--- config.mk ---
export PLATFORM = asap7
export DESIGN_NAME = drum_word_reader
export DESIGN_NICKNAME = d
export VERILOG_FILES = /design/src/rtl/drum_word_reader.sv
export SDC_FILE = /design/constraint.sdc
export NUM_CORES = 1
export LEC_CHECK = 0
export BUFFER_PORTS_ARGS = -buffer_cell BUFx4_ASAP7_75t_R
export CORE_MARGIN = 1
export CORE_UTILIZATION = 25
export CORNER = BC
export CTS_CLUSTER_DIAMETER = 40
export DETAILED_ROUTE_END_ITERATION = 16
export SETUP_SLACK_MARGIN = 40.0
export SLEW_MARGIN = 15
export SYNTH_ARGS = -nofsm -noshare
export SYNTH_HDL_FRONTEND = slang
export SYNTH_SLANG_ARGS = --single-unit
--- constraint.sdc ---
# times in ps, capacitances in fF
create_clock -name clk -period 220 [get_ports clk]
set_input_delay 44 -clock clk [delete_from_list [all_inputs] [get_ports clk]]
set_output_delay 44 -clock clk [all_outputs]
set_load 0.5 [all_outputs]
--- src/rtl/drum_word_reader.sv ---
// Serial drum word reader: hunts for T0, assembles LSB-first words, flags framing errors.
// Optional word-time counter enabled by defining G15_WORD_ADDR_EN.
module drum_word_reader #(
  parameter int WORD_BITS  = 29,
  parameter int LINE_WORDS = 108
) (
  input  logic                          clk,
  input  logic                          rst,
  input  logic                          en,
  input  logic                          bit_strobe,
  input  logic                          bit_in,
  input  logic                          word_start,
  input  logic                          line_start,
  output logic [WORD_BITS-1:0]          word_out,
  output logic                          word_valid,
  output logic [$clog2(LINE_WORDS)-1:0] word_addr,
  output logic                          frame_err
);

  localparam int CNT_W  = $clog2(WORD_BITS);
  localparam int ADDR_W = $clog2(LINE_WORDS);
  localparam logic [CNT_W-1:0] LAST_BIT = CNT_W'(WORD_BITS - 1);

  typedef enum logic [1:0] {IDLE, HUNT, SHIFT} state_t;

  state_t               state_q, state_d;
  logic [CNT_W-1:0]     cnt_q, cnt_d;
  logic [WORD_BITS-1:0] shreg;
  logic                 store;
  logic                 start;
  logic                 load;
  logic                 err;
  logic [CNT_W-1:0]     store_idx;

  // NOTE: every signal driven here gets a default first so no path leaves it unassigned (no latches).
  always_comb begin
    state_d = state_q;
    cnt_d   = cnt_q;
    store   = 1'b0;
    start   = 1'b0;
    load    = 1'b0;
    err     = 1'b0;
    unique case (state_q)
      IDLE: begin
        state_d = HUNT;
      end
      HUNT: begin
        if (bit_strobe && word_start) begin
          store   = 1'b1;
          start   = 1'b1;
          cnt_d   = CNT_W'(1);
          state_d = SHIFT;
        end
      end
      SHIFT: begin
        if (bit_strobe) begin
          if (word_start) begin
            // T0 mid-word: drop the partial word and restart on this bit.
            err   = (cnt_q != '0);
            store = 1'b1;
            start = 1'b1;
            cnt_d = CNT_W'(1);
          end else if (cnt_q == '0) begin
            err     = 1'b1;
            state_d = HUNT;
          end else begin
            store = 1'b1;
            if (cnt_q == LAST_BIT) begin
              load  = 1'b1;
              cnt_d = '0;
            end else begin
              cnt_d = cnt_q + CNT_W'(1);
            end
          end
        end
      end
      default: state_d = IDLE;
    endcase
    if (!en) begin
      state_d = IDLE;
      cnt_d   = '0;
      store   = 1'b0;
      start   = 1'b0;
      load    = 1'b0;
      err     = 1'b0;
    end
  end

  assign store_idx = start ? '0 : cnt_q;

  // NOTE: state uses non-blocking assignments so all registers update from pre-edge values.
  always_ff @(posedge clk) begin
    if (rst) begin
      state_q    <= IDLE;
      cnt_q      <= '0;
      word_out   <= '0;
      word_valid <= 1'b0;
      frame_err  <= 1'b0;
    end else begin
      state_q    <= state_d;
      cnt_q      <= cnt_d;
      frame_err  <= err;
      word_valid <= load && !err;
      if (load && !err) begin
        word_out <= {bit_in, shreg[WORD_BITS-2:0]};
      end
    end
  end

  // NOTE: the assembly register carries no reset; every bit is rewritten before a word can complete.
  always_ff @(posedge clk) begin
    if (store) begin
      shreg[store_idx] <= bit_in;
    end
  end

`ifdef G15_WORD_ADDR_EN
  logic [ADDR_W-1:0] word_cnt;

  // word_cnt is the word-time index of the word being assembled.
  always_ff @(posedge clk) begin
    if (rst) begin
      word_cnt  <= '0;
      word_addr <= '0;
    end else if (start && line_start) begin
      word_cnt <= '0;
    end else if (load && !err) begin
      word_addr <= word_cnt;
      word_cnt  <= (word_cnt == ADDR_W'(LINE_WORDS - 1)) ? '0 : word_cnt + ADDR_W'(1);
    end
  end
`else
  logic unused_line_start;
  assign unused_line_start = line_start;
  assign word_addr         = '0;
`endif

endmodule

=== After elaboration in Yosys (flattened, before gate mapping) ===
Cells that the tools add are included.

* Add/sub/neg operators: 1
* Magnitude comparators: 2
* Eq/ne operators: 8
* Mux-type cells: 36
* Bitwise operators: 1
* Reductions and logical operators: 11

{| class="wikitable"
|+ Operators by type and width
! cell !! count
|-
| $mux 5 || 6
|-
| $bwmux 29 || 1
|-
| $mux 1 || 20
|-
| $pmux 5 s2 || 1
|-
| $mux 2 || 4
|-
| $ne 2x2->1 const B || 4
|-
| $reduce_and 4->1 || 2
|-
| $lt 5x6->1 const B || 1
|-
| $pmux 2 s3 || 1
|-
| $add 5x1->5 const B || 1
|-
| $demux 1 s5 || 1
|-
| $eq 5x5->1 const B || 1
|-
| $ge 5x1->1 const B || 1
|-
| $logic_not 5->1 || 1
|-
| $reduce_bool 5->1 || 1
|-
| $pmux 1 s2 || 2
|-
| $logic_and 1x1->1 || 3
|-
| $ne 3x3->1 const B || 1
|-
| $eq 2x1->1 const B || 1
|-
| $eq 2x2->1 const B || 1
|-
| $logic_not 2->1 || 1
|-
| $reduce_bool 2->1 || 1
|-
| $reduce_or 2->1 || 1
|-
| $logic_not 1->1 || 1
|-
| $not 1->1 || 1
|}

* Register bits after elaboration: 67
* Bits of input ports: 7
* Output and inout port bits: 38

=== Depth between registers and ports, before layout ===
Gate-level depths: netlist of run 1.

* Word-level depth: 10
* Gate-level depth with buffers: 7
* Mapped depth without buffers: 4

=== Worst setup path before layout of run 1 ===
Ideal clock, no wire load.

* Path type: input-to-reg
* Start: input en
* End: register word_out[10]
* Setup time: 15.2 ps
* Arrival time: 172.7 ps
* Data required time: 204.8 ps
* Slack: 32.1 ps
* Cell stages on the path: 7
* Path through: BUFx6f NAND2x2 OR4x1 BUFx4f NOR2x1 BUFx3 OA211x2

* Longest elaborated chain between the ends: 3

{| class="wikitable"
|+ RTL lines
! item !! line !! RTL
|-
| from (decl) || 9 || <nowiki>input logic en,</nowiki>
|-
| $mux 1 || 79 || <nowiki>if (!en) begin</nowiki>
|-
| $logic_not 1->1 || 104 || <nowiki>if (load && !err) begin</nowiki>
|-
| $logic_and 1x1->1 * || 104 ||
|-
| to (signal assigned) || 105 || <nowiki>word_out <= {bit_in, shreg[WORD_BITS-2:0]};</nowiki>
|-
| to (decl) || 14 || <nowiki>output logic [WORD_BITS-1:0] word_out,</nowiki>
|}

Every way passes the cells marked *; elsewhere a longest branch is shown, timed or not.
A chain may end at the register's enable or synchronous reset.

=== Final worst setup path of run 1 ===
* Start: register state_q[0]
* End: register shreg[16]

* Longest elaborated chain between the ends: 9

{| class="wikitable"
|+ RTL lines
! item !! line !! RTL
|-
| from (decl) || 26 || <nowiki>state_t state_q, state_d;</nowiki>
|-
| from (signal assigned) || 100 || <nowiki>state_q <= state_d;</nowiki>
|-
| $eq 2x2->1 or $eq 2x1->1 (tied branches) || 43 || <nowiki>unique case (state_q)</nowiki>
|-
| $pmux 1 s2 || 43 ||
|-
| $mux 1 || 79 ||
|-
| $mux 5 || 89 || <nowiki>assign store_idx = start ? '0 : cnt_q;</nowiki>
|-
| $lt 5x6->1 (implied by the code) or $ge 5x1->1 (tied branches) || 113 || <nowiki>shreg[store_idx] <= bit_in;</nowiki>
|-
| $logic_and 1x1->1 (implied by the code) || 113 ||
|-
| $mux 1 (implied by the code) || 113 ||
|-
| $demux 1 s5 || 113 ||
|-
| $bwmux 29 || 113 ||
|-
| to (signal, indexed assignment) || 113 ||
|-
| to (decl) || 28 || <nowiki>logic [WORD_BITS-1:0] shreg;</nowiki>
|}

Parallel ways exist; a longest one is shown, timed or not.

==> flow_summary.json, run 1 <==
{
  "synth-seq-cells": 66,
  "routed_wire_length_per_instance_um": 2.007,
  "hold_path_depth": 2,
  "grt_start_max_net_pins": 34,
  "end_kind": "flip-flop",
  "post_synth_inst_count": 390,
  "routabilityCongestion": 0.5419,
  "min_period_over_period_pct": 84.06,
  "clk_path_buf_depth": 2,
  "nNetsFinal": 459,
  "vdd_drop_max_v": 0.005331,
  "p_leak_nw": 43.50,
  "grt_first_pass_wirelength_um": 1647,
  "drt_wl_total_um": 1122,
  "synth.largest_area_cell": "DFFHQNx1",
  "worst-setup-path-type": "reg2reg",
  "drc_violation_count_after_routing": 0,
  "synth-seq-area-share_pct": 39.50,
  "drt-vias-per-instance": 6.839,
  "period_minus_slack_ps": 184.9,
  "hold_violations": 0,
  "dp_slack_ps": 7.920,
  "tritoncts.num_buffers": 9,
  "status": "finished, final reports clean",
  "finalSetupViolations": 0,
  "synth_fa_ha_area_share_pct": 0,
  "antenna_nets_post_route": 0,
  "antenna-diode-count": 0,
  "grt_pass1_vias": 3377,
  "synth_comb_area_leader": "simple AND/OR/NAND/NOR gates",
  "synthesis_to_finish_area_growth_pct": 23.34,
  "asyncSetResetFlopFracSynth_pct": 0,
  "worstPathRequired_ps": 260,
  "syn-mean-instance-area_um2": 0.1249,
  "grt_usage_pct": 4.958,
  "synth_cell_type_count": 35,
  "placement_rows": 51,
  "utilization_pct": 31.33,
  "hold_crit_start": "bit_strobe",
  "rsz0062_at_grt": "true",
  "core_area_um2": 191.8,
  "die_x_um": 15.96,
  "tns_ps": 0,
  "clock-sinks": 66,
  "max-cap-violations": 0,
  "xor_xnor_share_of_the_synthesized_area_pct": 0.6882,
  "slew-limit-headroom_pct": 79.66,
  "cts_root_buf": "BUFx4",
  "yosys.area.top_type_share_pct": 39.50,
  "dominantRegCellSynth": "DFFHQNx1",
  "synth-compound-area-share_pct": 16.58,
  "cp-startpoint": "state_q[0]",
  "postLayoutSetupSlackWorst_ps": 35.08,
  "first_drt_iteration_drcs": 113,
  "simple_gate_share_of_the_synthesized_area_pct": 29.47,
  "fillerInstances": 891,
  "critical_path.max_fanout": 16,
  "placed_cells_incl_taps": 512,
  "worst-r2r-cell-count": 6,
  "grt_overflow": 0,
  "cts_tree": "built",
  "post_cts_hold_buffer_count": 0,
  "floorplan.die_area_um2": 254.7,
  "slew_viol_final": 0,
  "r2r-start": "state_q[0]",
  "syn_area_um2": 48.73,
  "drtPass1Iterations": 4,
  "post-dp-hpwl_um": 711.9,
  "worst_setup_hold_path_clk_slew_ps": 16,
  "yosys_warnings": 1,
  "port_buffers": 36,
  "finalNonFillerCells": 559,
  "worst-endpoint-arrival_ps": 225,
  "worst-slew-pin-transition_ps": 65.09,
  "totalPowerFinal_mw": 1.013,
  "share_of_final_layout_standard_cells_stronger_than_drive_strength_1_pct": 39.17,
  "vias": 3823,
  "clkLatencyLatePin_ps": 47,
  "p_per_area_mw_per_mm2": 16850,
  "biggest_area_contributors_in_the_synthesized_netlist": "DFFHQNx1 (39%), AND5x1 (7.2%), OA211x2 (7.2%)",
  "holdCritPathClass": "in2reg",
  "ioPinCount": 45,
  "die_h_um": 15.96,
  "htree_num_levels": 3,
  "fmax_ghz": 5.408,
  "critPathLaunchType": "flip-flop",
  "start_util_pct": 25.40,
  "clock-skew-final_ps": 3.173
}
path summary, 6_finish.rpt:
kind	end	slack [ps]
setup / recovery	shreg[16]	35
hold / removal	frame_err	20
setup reg to reg	shreg[16]	35
hold reg to reg	shreg[8]	45
flip-flops by register name, indices dropped and copies added (netlist names):
name / count
frame_err: 1
cnt_q: 5
word_out: 29
word_valid: 1
state_q: 2
shreg: 28
worst max-delay path, stage by stage, from the launching register on:
cell	delay (ps)
DFFHQNx2	52
BUFx3	18
OAI21x1	12
AOI211x1	23
BUFx6f	21
AND5x1	32
AO21x2	13
layout make-up:
type / instances / area [µm²] / area share (%)
Multi-Input combinational cell: 218 / 23.36 / 38.86
Sequential cell: 66 / 19.35 / 32.19
Timing Repair Buffer: 81 / 8.384 / 13.95
Inverter: 69 / 3.047 / 5.070
Tap cell: 102 / 2.974 / 4.949
Clock buffer: 16 / 2.683 / 4.464
Tie cell: 7 / 0.3062 / 0.5095
report_power, final:
part / leakage [nW] / switching (mW) / internal, mW / total [mW]
sequential: 11.2 / 0.00209 / 0.456 / 0.458
clock: 2.41 / 0.169 / 0.326 / 0.494
combinational: 29.9 / 0.0365 / 0.0238 / 0.0604
Yosys cell counts, drive strengths merged (2+ instances only):
library cell and count:
AND2 7, AND3 8, AND4 8, AND5 31, AO21 27, AO32 2
AOI21 2, BUF 40, DFFHQN 66, INV 69, NAND2 8, NOR2 3
OA21 6, OA211 30, OR2 4, OR3 36, OR4 29, OR5 5
XNOR2 2
placed cells by master, fill, tap and decap left out, drive strengths merged, types with 4 or more instances in the layout:
cell type   n
INV        69
NOR2        5
TIELO       7
AND3        8
AO21       27
DFFHQN     66
OA21        6
OR2         4
OR3        38
BUF        97
OR5         5
NAND2       8
AND4        8
AND5       31
OR4        29
OA211      30
AND2        7
layer usage:
layer	wire (µm)	GRT usage [%]	vias up	part of all wire [%]
M1	-	-	1523	-
M2	437	11.28	2015	39
M3	535	9.461	240	48
M4	106	1.573	45	9.4
M5	42	1.931	0	3.7
M6	0	0	0	0
M7	0	0	-	0
cells by family (layout without fill, tap and decap cells):
kind of cell | after synthesis | count (layout)
AOI/OAI and AO/OA | 72 | 72
xor gates and xnor gates | 2 | 2
buffers and inverters | 109 | 166
other | 1 | 7
and+or+nand+nor | 140 | 144
DFF | 66 | 66
repair_timing:
action | in CTS | in global routing
setup endpoints to repair | 62 | 61
setup buffers | 12 | 9
pin swaps | 4 | 10
resized for setup | 16 | 9
gates cloned | 2 | 8
per-stage QoR:
step                area, µm²  hold WS, ps
finish                  60.10        20.09
global route            60.10        17.55
CTS                     58.35        19.27
detailed placement      53.87        44.50
global placement        53.87        44.95
floorplan               49.40        43.45
No activity file was read; power rests on OpenSTA's default activity.
==> run 2, diff against run 1 <==
- ABC_AREA: default -> 1
- clock period: 220 -> 160 ps (I/O delays scaled with it)
==> flow_summary.json, run 2 <==
{
  "status": "finished, violations left",
  "failing_checks": "negative setup slack",
  "placed_area_um2": 67.72,
  "rrSetupSlack_ps": -28,
  "placed_cells_incl_taps": 634,
  "hold_path_depth": 3,
  "finalNonFillerCells": 699,
  "worst_setup_hold_path_clk_slew_ps": 17,
  "dp_slack_ps": -40.76,
  "grt_first_pass_wirelength_um": 1724,
  "yosys.area.top_type_share_pct": 33.83,
  "port_buffers": 36,
  "postLayoutSetupSlackWorst_ps": -28.41,
  "vdd_drop_max_v": 0.004968,
  "syn_area_um2": 56.89,
  "fmax_ghz": 5.308,
  "floorplan.die_area_um2": 291.9,
  "post_synth_inst_count": 441,
  "internal_power_mw": 0.9605,
  "share_of_final_layout_standard_cells_stronger_than_drive_strength_1_pct": 45.67,
  "syn-mean-instance-area_um2": 0.1290,
  "rsz0062_at_grt": "true",
  "final_design_area_no_fill_um2": 77.87,
  "clkLatencyLatePin_ps": 48,
  "synth.largest_area_cell": "DFFHQNx1",
  "core_area_um2": 222.9,
  "clock-sinks": 66,
  "holdCritPathClass": "in2reg",
  "vias": 3777,
  "post-dp-hpwl_um": 785,
  "synth_cell_type_count": 26,
  "yosys_warnings": 1,
  "synthesis_to_finish_area_growth_pct": 36.88,
  "biggest_area_contributors_in_the_synthesized_netlist": "DFFHQNx1 (34%), NAND3x2 (11%), INVx1 (7.9%)",
  "power.net_switching_mw": 0.3166,
  "clk_path_buf_depth": 2,
  "p_sw_share_pct": 24.79,
  "regToRegEndpoint": "shreg[10]",
  "worst-setup-path-type": "reg2reg",
  "dominantRegCellSynth": "DFFHQNx1",
  "layout.cells.most_common": "INVx1",
  "die_x_um": 17.09,
  "grt_pass1_vias": 3868,
  "register_cell_area_after_layout_um2": 19.30,
  "min_period_over_period_pct": 117.8,
  "critical_path.max_fanout": 4,
  "critPathLaunchType": "flip-flop",
  "period_minus_slack_ps": 188.4,
  "worst_path_max_delay_cell": "DFFHQNx2",
  "antenna-diode-count": 0,
  "totalPowerFinal_mw": 1.277,
  "worst-r2r-cell-count": 8,
  "die_h_um": 17.09,
  "cts_tree": "built",
  "worstPathRequired_ps": 199,
  "first_drt_iteration_drcs": 68,
  "worst-endpoint-arrival_ps": 227,
  "setup.worst_path.end": "shreg[10]",
  "final_cell_mix": "INVx1 (94), BUFx3 (89), DFFHQNx1 (62)",
  "p_per_area_mw_per_mm2": 16400,
  "drt-vias-per-instance": 5.403,
  "drt_wl_total_um": 1038,
  "cp-startpoint": "state_q[0]",
  "drc_violation_count_after_routing": 0,
  "max-cap-violations": 0,
  "synth-seq-cells": 66,
  "worst_path_largest_cell_delay_ps": 44,
  "finalSetupViolations": 62,
  "ioPinCount": 45,
  "routed_wire_length_per_instance_um": 1.485,
  "crit_cells": 8,
  "clock-skew-final_ps": 2.863,
  "synth-seq-area-share_pct": 33.83,
  "end_kind": "flip-flop",
  "timing.critical_path.max_delay_family": "simple AND/OR/NAND/NOR gates",
  "grt_overflow": 0,
  "sequentialPowerShare_pct": 49.7,
  "worstPathBufferInverterCount": 2,
  "slew_viol_final": 0,
  "clockPowerShare_pct": 40.0,
  "timing.critical_path.cells": "XOR2x2 -> BUFx3 -> AOI21x1 -> NAND3x1 -> NOR2x1 -> INVx1 -> OAI21x1 -> NAND2x2",
  "asyncSetResetFlopFracSynth_pct": 0,
  "slew-limit-headroom_pct": 81.54,
  "finalHoldWorstSlack_ps": 14.38,
  "start_util_pct": 25.52,
  "worst-slew-pin-transition_ps": 59.06,
  "tritoncts.num_buffers": 9,
  "grt_usage_pct": 4.672,
  "p_leak_nw": 59.90,
  "logic_gate_share_of_total_power_pct": 10.3,
  "largest_register_ffs": 29,
  "routabilityCongestion": 0.5543,
  "largest-register": "word_out",
  "cell_with_the_most_instances_after_synthesis": "INVx1",
  "placement_rows": 55,
  "grt_start_max_net_pins": 31,
  "antenna_nets_post_route": 0,
  "leading_cell_types_by_count_after_synthesis": "INVx1 (103), DFFHQNx1 (66), NOR2x1 (43)",
  "nNetsFinal": 591,
  "r2r-start": "state_q[0]",
  "drtPass1Iterations": 4,
  "fillerInstances": 1043,
  "cts_root_buf": "BUFx4",
  "largestRegisters": "word_out x29, shreg x28, cnt_q x5",
  "multiInputGateArea_um2": 31.36,
  "htree_num_levels": 3,
  "hold_violations": 0
}
-- run 2: changes by cell type after synthesis, sizes merged, moves of 32 or more --
cell,delta
INV,+38
OR3,-36
NOR2,+42
AOI21,+32
NAND2,+32
-- run 2: cells by family (layout without fill, tap and decap cells) --
group / count (synthesis) / in the layout / synth area share, %
buffers and inverters: 134 / 276 / 14.02
and+or+nand+nor: 129 / 129 / 31.14
AOI/OAI and AO/OA: 109 / 109 / 20.37
DFF: 66 / 66 / 33.83
xor gates and xnor gates: 2 / 2 / 0.5638
other: 1 / 7 / 0.07688
-- run 2: area by class of cell --
class / count / share of cell area, %
inverter: 107 / 6.459
tie: 7 / 0.3932
clock inverter: 3 / 0.2808
timing repair buffer: 153 / 21.51
tap: 110 / 4.119
sequential: 66 / 24.79
clock buffer: 13 / 2.172
multi-input combinational: 240 / 40.27
-- run 2: metal layers --
layer	track usage (%)	wire length, µm	share of wire, %
M2	9.409	408	39
M7	0	0	0
M4	1.624	53	5.1
M5	1.611	31	3.0
M6	0	0	0
M3	10.00	544	52
-- run 2: worst min-delay path by stage --
stage | start | end
3_5_place_dp | word_out[18] | word_out[18]
2_1_floorplan | word_out[0] | word_out[0]
5_1_grt | bit_in | shreg[14]
3_3_place_gp | word_out[18] | word_out[18]
6_report | bit_in | shreg[14]
4_1_cts | bit_in | shreg[17]
-- run 2: through the flow --
step | TNS (ps) | util (%)
6_report | -1556 | 34.93
5_1_grt | -1885 | 34.93
4_1_cts | -1425 | 33.85
3_5_place_dp | -2012 | 30.38
3_3_place_gp | -1894 | 30.38
2_1_floorplan | -2850 | -
-- run 2: power groups by stage --
stage / Clock (mW) / Combinational [mW] / Sequential (mW)
finish: 0.511 / 0.131 / 0.635
global route: 0.539 / 0.137 / 0.634
CTS: 0.522 / 0.127 / 0.634
detailed placement: 0 / 0.120 / 0.656
global placement: 0 / 0.119 / 0.656
floorplan: 0 / 0.0974 / 0.657
-- run 2: tightest hold or removal path: stages --
cell and delay [ps]:
BUFx4 22, NAND3x2 14, NAND2x2 5
-- run 2: what timing repair did --
| item | CTS | global route |
|---|---|---|
| pin swaps | 24 | 47 |
| hold buffers | 0 | 0 |
| setup endpoints to repair | 97 | 97 |
| setup buffers | 34 | 10 |
| cloned | 2 | 3 |
| endpoints found under the hold margin | 0 | 0 |
| gates resized for setup | 73 | 19 |
